===== src/rtl/fifo_ctrl.sv =====
// Pointer and flag controller for a circular FIFO of depth 2**W built around
// an external register file: issues wr_en/w_addr/r_addr and keeps full/empty/count.
module fifo_ctrl #(
  parameter int W = 3
) (
  input  logic         clk,
  input  logic         rst,
  input  logic         wr,
  input  logic         rd,
  output logic         wr_en,
  output logic [W-1:0] w_addr,
  output logic [W-1:0] r_addr,
  output logic         empty,
  output logic         full,
  output logic [W:0]   count,
  output logic         overflow,
  output logic         underflow
);

  // Request semantics: wr/rd are sampled every rising edge. A push is accepted
  // when wr & ~full, a pop when rd & ~empty, both judged on the registered
  // flags before the edge. A rejected request is dropped and pulses
  // overflow/underflow for the following cycle; nothing else changes.

  logic [W-1:0] w_ptr_q, w_ptr_d;
  logic [W-1:0] r_ptr_q, r_ptr_d;
  logic [W:0]   count_q, count_d;
  logic         empty_q, empty_d;
  logic         full_q, full_d;
  logic         overflow_q, overflow_d;
  logic         underflow_q, underflow_d;

  logic         push_ok;
  logic         pop_ok;
  logic [W-1:0] w_ptr_inc;
  logic [W-1:0] r_ptr_inc;

  always_comb begin
    push_ok     = wr & ~full_q;
    pop_ok      = rd & ~empty_q;
    w_ptr_inc   = w_ptr_q + 1'b1;
    r_ptr_inc   = r_ptr_q + 1'b1;

    w_ptr_d     = w_ptr_q;
    r_ptr_d     = r_ptr_q;
    count_d     = count_q;
    empty_d     = empty_q;
    full_d      = full_q;
    overflow_d  = wr & full_q;
    underflow_d = rd & empty_q;

    case ({push_ok, pop_ok})
      2'b10: begin
        w_ptr_d = w_ptr_inc;
        count_d = count_q + 1'b1;
        empty_d = 1'b0;
        full_d  = (w_ptr_inc == r_ptr_q);
      end
      2'b01: begin
        r_ptr_d = r_ptr_inc;
        count_d = count_q - 1'b1;
        full_d  = 1'b0;
        empty_d = (r_ptr_inc == w_ptr_q);
      end
      // Simultaneous accepted push and pop leaves occupancy and flags intact.
      2'b11: begin
        w_ptr_d = w_ptr_inc;
        r_ptr_d = r_ptr_inc;
      end
      default: ;
    endcase
  end

  always_ff @(posedge clk or negedge rst) begin
    if (!rst) begin
      w_ptr_q     <= '0;
      r_ptr_q     <= '0;
      count_q     <= '0;
      empty_q     <= 1'b1;
      full_q      <= 1'b0;
      overflow_q  <= 1'b0;
      underflow_q <= 1'b0;
    end else begin
      w_ptr_q     <= w_ptr_d;
      r_ptr_q     <= r_ptr_d;
      count_q     <= count_d;
      empty_q     <= empty_d;
      full_q      <= full_d;
      overflow_q  <= overflow_d;
      underflow_q <= underflow_d;
    end
  end

  assign wr_en     = wr & ~full_q;
  assign w_addr    = w_ptr_q;
  assign r_addr    = r_ptr_q;
  assign empty     = empty_q;
  assign full      = full_q;
  assign count     = count_q;
  assign overflow  = overflow_q;
  assign underflow = underflow_q;

endmodule


===== config.mk =====
export PLATFORM = ihp-sg13g2
export DESIGN_NAME = fifo_ctrl
export DESIGN_NICKNAME = d
export VERILOG_FILES = /design/src/rtl/fifo_ctrl.sv
export SDC_FILE = /design/constraint.sdc
export NUM_CORES = 1
export LEC_CHECK = 0
export ABC_AREA = 0
export ABC_CLOCK_PERIOD_IN_PS = 1700
export BUFFER_PORTS_ARGS = -buffer_cell sg13g2_buf_2
export CORE_MARGIN = 25
export CORE_UTILIZATION = 28
export CTS_CLUSTER_DIAMETER = 100
export DETAILED_ROUTE_END_ITERATION = 7
export GPL_ROUTABILITY_DRIVEN = 0
export GPL_TIMING_DRIVEN = 1
export PLACE_DENSITY = 0.59
export SYNTH_ARGS = -nofsm -noshare
export SYNTH_HDL_FRONTEND = slang
export SYNTH_SLANG_ARGS = --single-unit

===== constraint.sdc =====
create_clock -name clk -period 1.7 [get_ports clk]
set_input_delay 0.17 -clock clk [delete_from_list [all_inputs] [get_ports clk]]
set_output_delay 0.17 -clock clk [all_outputs]
set_load 0.1 [all_outputs]

==> results of run 1 <==
per-layer routing:
| layer | vias to the layer above | track usage | share of wire |
|---|---|---|---|
| Metal3 | 6 | 0.03859 | 0.47 |
| Metal5 | - | 0 | 0 |
| Metal1 | 262 | - | - |
| Metal4 | 0 | 0 | 0.0093 |
| Metal2 | 213 | 0.05306 | 0.52 |
worst max-delay path, cell delays in order, from the launching register on:
cell and delay (ns):
dfrbpq_1 0.23, nor2b_2 0.12, buf_2 0.25
synth_stat cells:
master	count	area, µm²
a21oi_1	3	27.22
a221oi_1	1	14.52
and2_1	2	18.14
and4_1	1	14.52
buf_8	1	23.59
dfrbpq_1	14	685.8
inv_1	2	10.89
mux2_1	3	54.43
nand2_1	1	7.258
nand2_2	1	10.89
nand2b_1	1	9.072
nand3_1	3	27.22
nand4_1	1	10.89
nor2_1	2	14.52
nor2b_1	6	54.43
nor2b_2	1	12.70
nor3_1	1	9.072
nor4_1	2	21.77
nor4_2	1	21.77
o21ai_1	1	9.072
xnor2_1	8	116.1
xor2_1	5	72.58
power groups by stage:
stage          clock, mW  sequential [mW]  combinational (mW)
2_1_floorplan          0             1.20               0.326
3_5_place_dp           0            0.777               0.927
4_1_cts            0.105            0.767               0.930
5_1_grt            0.116            0.782               0.971
3_3_place_gp           0            0.771               0.925
6_report           0.103            0.762               0.917
cells by family after synthesis:
family,after synthesis,share of synthesized area
multiplexers,3,0.04367
AO/OA/AOI/OAI,5,0.04076
XOR/XNOR,13,0.1514
buffers and inverters,3,0.02766
flip-flops,14,0.5502
AND/OR/NAND/NOR,23,0.1863
through the flow:
step,std cells,utilization,hold WS (ns)
2_1_floorplan,61,-,0.2559
3_3_place_gp,80,0.3291,0.2665
3_5_place_dp,80,0.3291,0.2689
4_1_cts,83,0.3355,0.1473
5_1_grt,83,0.3355,0.1325
6_report,83,0.3355,0.1532
flip-flops by register name (all words and copies together) (netlist names):
signal / flops
w_addr: 3
full: 1
count: 4
empty: 1
underflow: 1
overflow: 1
r_addr: 3
layout make-up:
| class | count | area (µm²) | share of cell area |
|---|---|---|---|
| sequential | 14 | 685.8 | 0.4803 |
| multi-input combinational | 44 | 526.2 | 0.3685 |
| timing repair buffer | 20 | 177.8 | 0.1245 |
| clock buffer | 3 | 27.22 | 0.01906 |
| inverter | 2 | 10.89 | 0.007624 |
path summary, 6_finish.rpt:
path | end | startpoint | cells after the start | slack (ns)
setup reg to reg | full | w_addr[2] | 4 | 0.77
hold / removal | overflow | wr | 2 | 0.15
min in group asynchronous | full | rst | 1 | 0.23
hold reg to reg | count[3] | count[3] | 1 | 0.29
max in group asynchronous | count[2] | rst | 2 | 1.19
setup / recovery | wr_en | full | 2 | 0.74
==> reports/metrics.cfg, run 1 <==
[clocking]
ctsLongestPathBuffers=2
cts_setup_buffers=0
cts.repair.resized=0
cts.clk_slew.worst_paths_ns=0.08
clk_latency_ns=0.18
cts_buffers=3
htreeDepth=1
cts_tree=done
postCtsHoldBufs=0
clockRootBuffer=buf_2
clock-sinks=14

[die]
num_tap_cells=0
fp.dieH_um=116.7
die_area_um2=13620
design.core.area_um2=4257
die_w_um=116.7
start_util=0.2928
placement_rows=17
num_io_pins=19

[route]
wl_metal2_mm=1.109
routed_wl_mm=2.142
first_pass_iters=2
wl_metal4_um=20
drc=0
initialDrtViolationCount=46
metal3_length_mm=1.012
drtAntennaViolNets=0
viasPerCell=5.795
via_count=481
routedWlPerCell_um=25.81

[layout]
fillCellCount=283
final_common_cell=buf_2
area_growth_pct=14.56
final_cell_area_um2=1428
diodes=0
layout.cells.most_common_list=buf_2 (21), dfrbpq_1 (14), xnor2_1 (8)
fin_nets=89
drive_above_1_share=0.2892

[synthesis]
seq_area_frac_synth=0.5502
netlist_instances=61
syn-mean-instance-area_um2=20.43
syn-cell-area_um2=1246
syn_nets=65
synth_seq_cells=14
ys_types=22
yosysWarnings=1

[global_routing]
grt_pass1_wl_mm=3.290
track_usage=0.02252
grt_pass1_vias=509
antenna_found_initial=0
grt_max_degree=9
grt_overflow=0

[placed_design]
io_buffers=18
pre_cts_ws_ns=0.7647
hpwl_mm=1.701
place_area_um2=1401

[critical_path]
end_kind=output pin
arrival_ns=0.79
start_kind=flip-flop
path_max_fanout=6
critPathKind=reg2out
cp.required_ns=1.53

[power_and_ir_drop]
p_switching_mw=0.8414
power_density_nw_per_um2=1248
p_clk_frac=0.058
p_sw_frac=0.4722
p_comb_frac=0.515
peakVddDrop_mv=3.958
p_leak_nw=182.5
p_int_mw=0.9403
p_total_mw=1.782
p_seq_frac=0.428

[timing]
finalCritPeriodShare=0.5632
slew_headroom=0.9130
final.setup.tns_ns=0
setup_viol=0
fin_crit_ns=0.9575
fin_ws_ns=0.7425
worstMarginPinSlew_ns=0.2181
drv_slew=0
finClkSkew_ns=0.002639
timing.fmax_ghz=1.044
hold_viol_final=0
drv_fanout=0
rsz0062_at_grt=no

[status]
status=finished, final reports clean

[run]
max_cap_viol_count=0

[worst_hold_path]
hp-class=in2reg

No activity file was read; power rests on OpenSTA's default activity.
==> inputs of run 2 (changes only) <==
ABC_AREA = 1   (was 0)
ABC_CLOCK_PERIOD_IN_PS = 860   (was 1700)
PLACE_DENSITY = 0.6   (was 0.59)
clock period = 0.86 ns   (was 1.7 ns; I/O delays follow)
==> reports/metrics.cfg, run 2 <==
[status]
status=finished with violations  ; was finished, final reports clean
violations=negative setup slack

[clocking]
clock-sinks=14  ; unchanged
cts.clk_slew.worst_paths_ns=0.05  ; was 0.08 ns
ctsLongestPathBuffers=2  ; unchanged
postCtsHoldBufs=0  ; unchanged
clockRootBuffer=buf_4  ; was buf_2
cts_buffers=3  ; unchanged
clk_latency_ns=0.18  ; about the same
htreeDepth=1  ; unchanged
cts_tree=done  ; unchanged

[critical_path]
r2r-end=count[2]  ; was full
critPathLaunch=full  ; unchanged
reg2reg_from=full  ; was w_addr[2]
rrSetupSlack_ns=-0.04  ; was 0.77 ns
slowest_stage=dfrbpq_2  ; was buf_2
setup.worst_path.end=count[2]  ; was wr_en
path_max_fanout=4  ; was 6
ff2ff_path_depth=9  ; was 4
critPathKind=reg2reg  ; was reg2out
crit_path_cell_trace=inv_4, nand2_2, nand2_2, nand2_2, a21oi_2, xnor2_1, nand2_1, nand2_1, nand2_1  ; was nor2b_2, buf_2
end_kind=flip-flop  ; was output pin
cp.required_ns=0.93  ; was 1.53 ns
cpPeakStageDelay_ns=0.20  ; was 0.25 ns
start_kind=flip-flop  ; unchanged
arrival_ns=0.98  ; was 0.79 ns

[die]
die_area_um2=14410  ; was 13,620 µm²
num_io_pins=19  ; unchanged
fp.dieH_um=120.0  ; was 116.7 µm
start_util=0.2900  ; was 0.2928
design.core.area_um2=4736  ; was 4257 µm²
num_tap_cells=0  ; unchanged
placement_rows=18  ; was 17
die_w_um=120.0  ; was 116.7 µm

[route]
drtAntennaViolNets=0  ; unchanged
viasPerCell=5.104  ; was 5.795
via_count=638  ; was 481
first_pass_iters=4  ; was 2
drc=0  ; unchanged
routedWlPerCell_um=21.59  ; was 25.81 µm
routed_wl_mm=2.699  ; was 2.142 mm
initialDrtViolationCount=47  ; was 46

[synthesis]
synth_area_leaders=dfrbpq_1 (50%), xnor2_1 (11%), nand2_1 (6.9%)  ; was dfrbpq_1 (55%), xnor2_1 (9.3%), xor2_1 (5.8%)
yosysWarnings=1  ; unchanged
yosysTopAreaCellShare=0.4994  ; was 0.5502
syn-cell-area_um2=1374  ; was 1246 µm²
synth_most_common_cell=dfrbpq_1  ; unchanged
ys_types=22  ; unchanged
netlist_instances=82  ; was 61
synthFlopType=dfrbpq_1  ; unchanged
synth_seq_cells=14  ; unchanged
yosys-top-cells-count=dfrbpq_1 (14), nand2_1 (13), xnor2_1 (10)  ; was dfrbpq_1 (14), xnor2_1 (8), nor2b_1 (6)
seq_area_frac_synth=0.4994  ; was 0.5502
syn-mean-instance-area_um2=16.75  ; was 20.43 µm²
syn_nets=86  ; was 65
yosysTopAreaCell=dfrbpq_1  ; unchanged

[global_routing]
antenna_found_initial=0  ; unchanged
grt_overflow=0  ; unchanged
grt_pass1_vias=643  ; was 509
grt_max_degree=9  ; unchanged
track_usage=0.02728  ; was 0.02252
grt_pass1_wl_mm=4.039  ; was 3.290 mm

[placed_design]
hpwl_mm=2.015  ; was 1.701 mm
pre_cts_ws_ns=-0.03596  ; was 0.7647 ns
io_buffers=18  ; unchanged
place_area_um2=1611  ; was 1401 µm²
placed_cells=106  ; was 80

[timing]
finalCritPeriodShare=1.049
hold_viol_final=0  ; unchanged
setup_viol=4  ; was 0
fin_ws_ns=-0.04229  ; was 0.7425 ns
timing.fmax_ghz=1.108
rsz0062_at_grt=yes  ; was no
fin_crit_ns=0.9023
drv_slew=0  ; unchanged
worstMarginPinSlew_ns=0.2164  ; was 0.2181 ns
finClkSkew_ns=0.004957  ; was 0.002639 ns
slew_headroom=0.9137  ; was 0.9130
final.setup.tns_ns=-0.05196  ; was 0 ns
drv_fanout=0  ; unchanged

[power_and_ir_drop]
power_density_nw_per_um2=2375  ; was 1248 nW/µm²
p_total_mw=4.318  ; was 1.782 mW
p_leak_nw=189.1  ; was 182.5 nW
peakVddDrop_mv=19.41  ; was 3.958 mV

[layout]
diodes=0  ; unchanged
largest_reg_flops=4  ; unchanged
drive_above_1_share=0.4400  ; was 0.2892
final_cell_area_um2=1818  ; was 1428 µm²
fin_nets=130  ; was 89
final_cells=125  ; was 83
layout.cells.most_common_list=buf_1 (19), buf_2 (19), dfrbpq_2 (11)  ; was buf_2 (21), dfrbpq_1 (14), xnor2_1 (8)
area_growth_pct=32.36  ; was 14.56%

[worst_hold_path]
hp-class=in2reg  ; unchanged

[run]
max_cap_viol_count=0  ; unchanged

run 2: cell types whose count changed after synthesis, sizes merged, moves of 3 or more:
cell   before  now
inv         2   11
nor2b       7    3
o21ai       1    4
nor2        2    7
nand2       2   17
run 2: area by class of cell:
type                       count  area (µm²)
clock buffer                   4       50.80
timing repair buffer          39       341.1
inverter                      11       76.20
fill                         321        2918
multi-input combinational     57       644.1
sequential                    14       705.8
run 2: how the worst min path moves through the flow:
stage                     depth (start not counted)  startpoint        end  slack, ns
after global placement                            2          rd  underflow       0.25
after floorplan                                   2          wr   overflow       0.17
final                                             2          rd  underflow       0.06
after detailed placement                          2          rd  underflow       0.26
after CTS                                         2          rd  underflow       0.06
after global routing                              2          rd  underflow       0.06
run 2: metal layers:
| layer | up-vias | global-route usage | wire length, µm | part of all wire |
|---|---|---|---|---|
| Metal4 | 2 | 0 | 29 | 0.011 |
| Metal2 | 274 | 0.06901 | 1522 | 0.56 |
| Metal5 | - | 0 | 4 | 0.0015 |
| Metal3 | 7 | 0.04315 | 1142 | 0.42 |
| Metal1 | 355 | - | - | - |
run 2: logic make-up after synthesis:
group,after synthesis,synth area share
AND/OR/NAND/NOR,35,0.2259
flip-flops,14,0.4994
XOR/XNOR,13,0.1374
buffers and inverters,11,0.05284
AO/OA/AOI/OAI,6,0.04489
multiplexers,3,0.03963
run 2: timing repair:
action                     CTS  global route
setup buffers                8             7
resized for setup            4             6
setup endpoints to repair    4             7
pin swaps                    5            11
run 2: through the flow:
stage | hold WS, ns | utilization
6_report | 0.06285 | 0.3839
5_1_grt | 0.06096 | 0.3839
4_1_cts | 0.06129 | 0.3674
3_5_place_dp | 0.2581 | 0.3402
3_3_place_gp | 0.2549 | 0.3402
2_1_floorplan | 0.1691 | -
run 2: worst max-delay path: cells and delay by family (launching register included):
| kind | cells | cell delay (ns) |
|---|---|---|
| simple gates | 6 | 0.33 |
| flops | 1 | 0.20 |
| compound gates | 1 | 0.12 |
| xor+xnor | 1 | 0.12 |
| buf+inv | 1 | 0.03 |
run 2: power breakdown:
part           internal, mW  switching [mW]  total [mW]
registers              1.36           0.222        1.58
clock network         0.142           0.146       0.288
logic                 0.781            1.67        2.45
total                  2.28            2.04        4.32
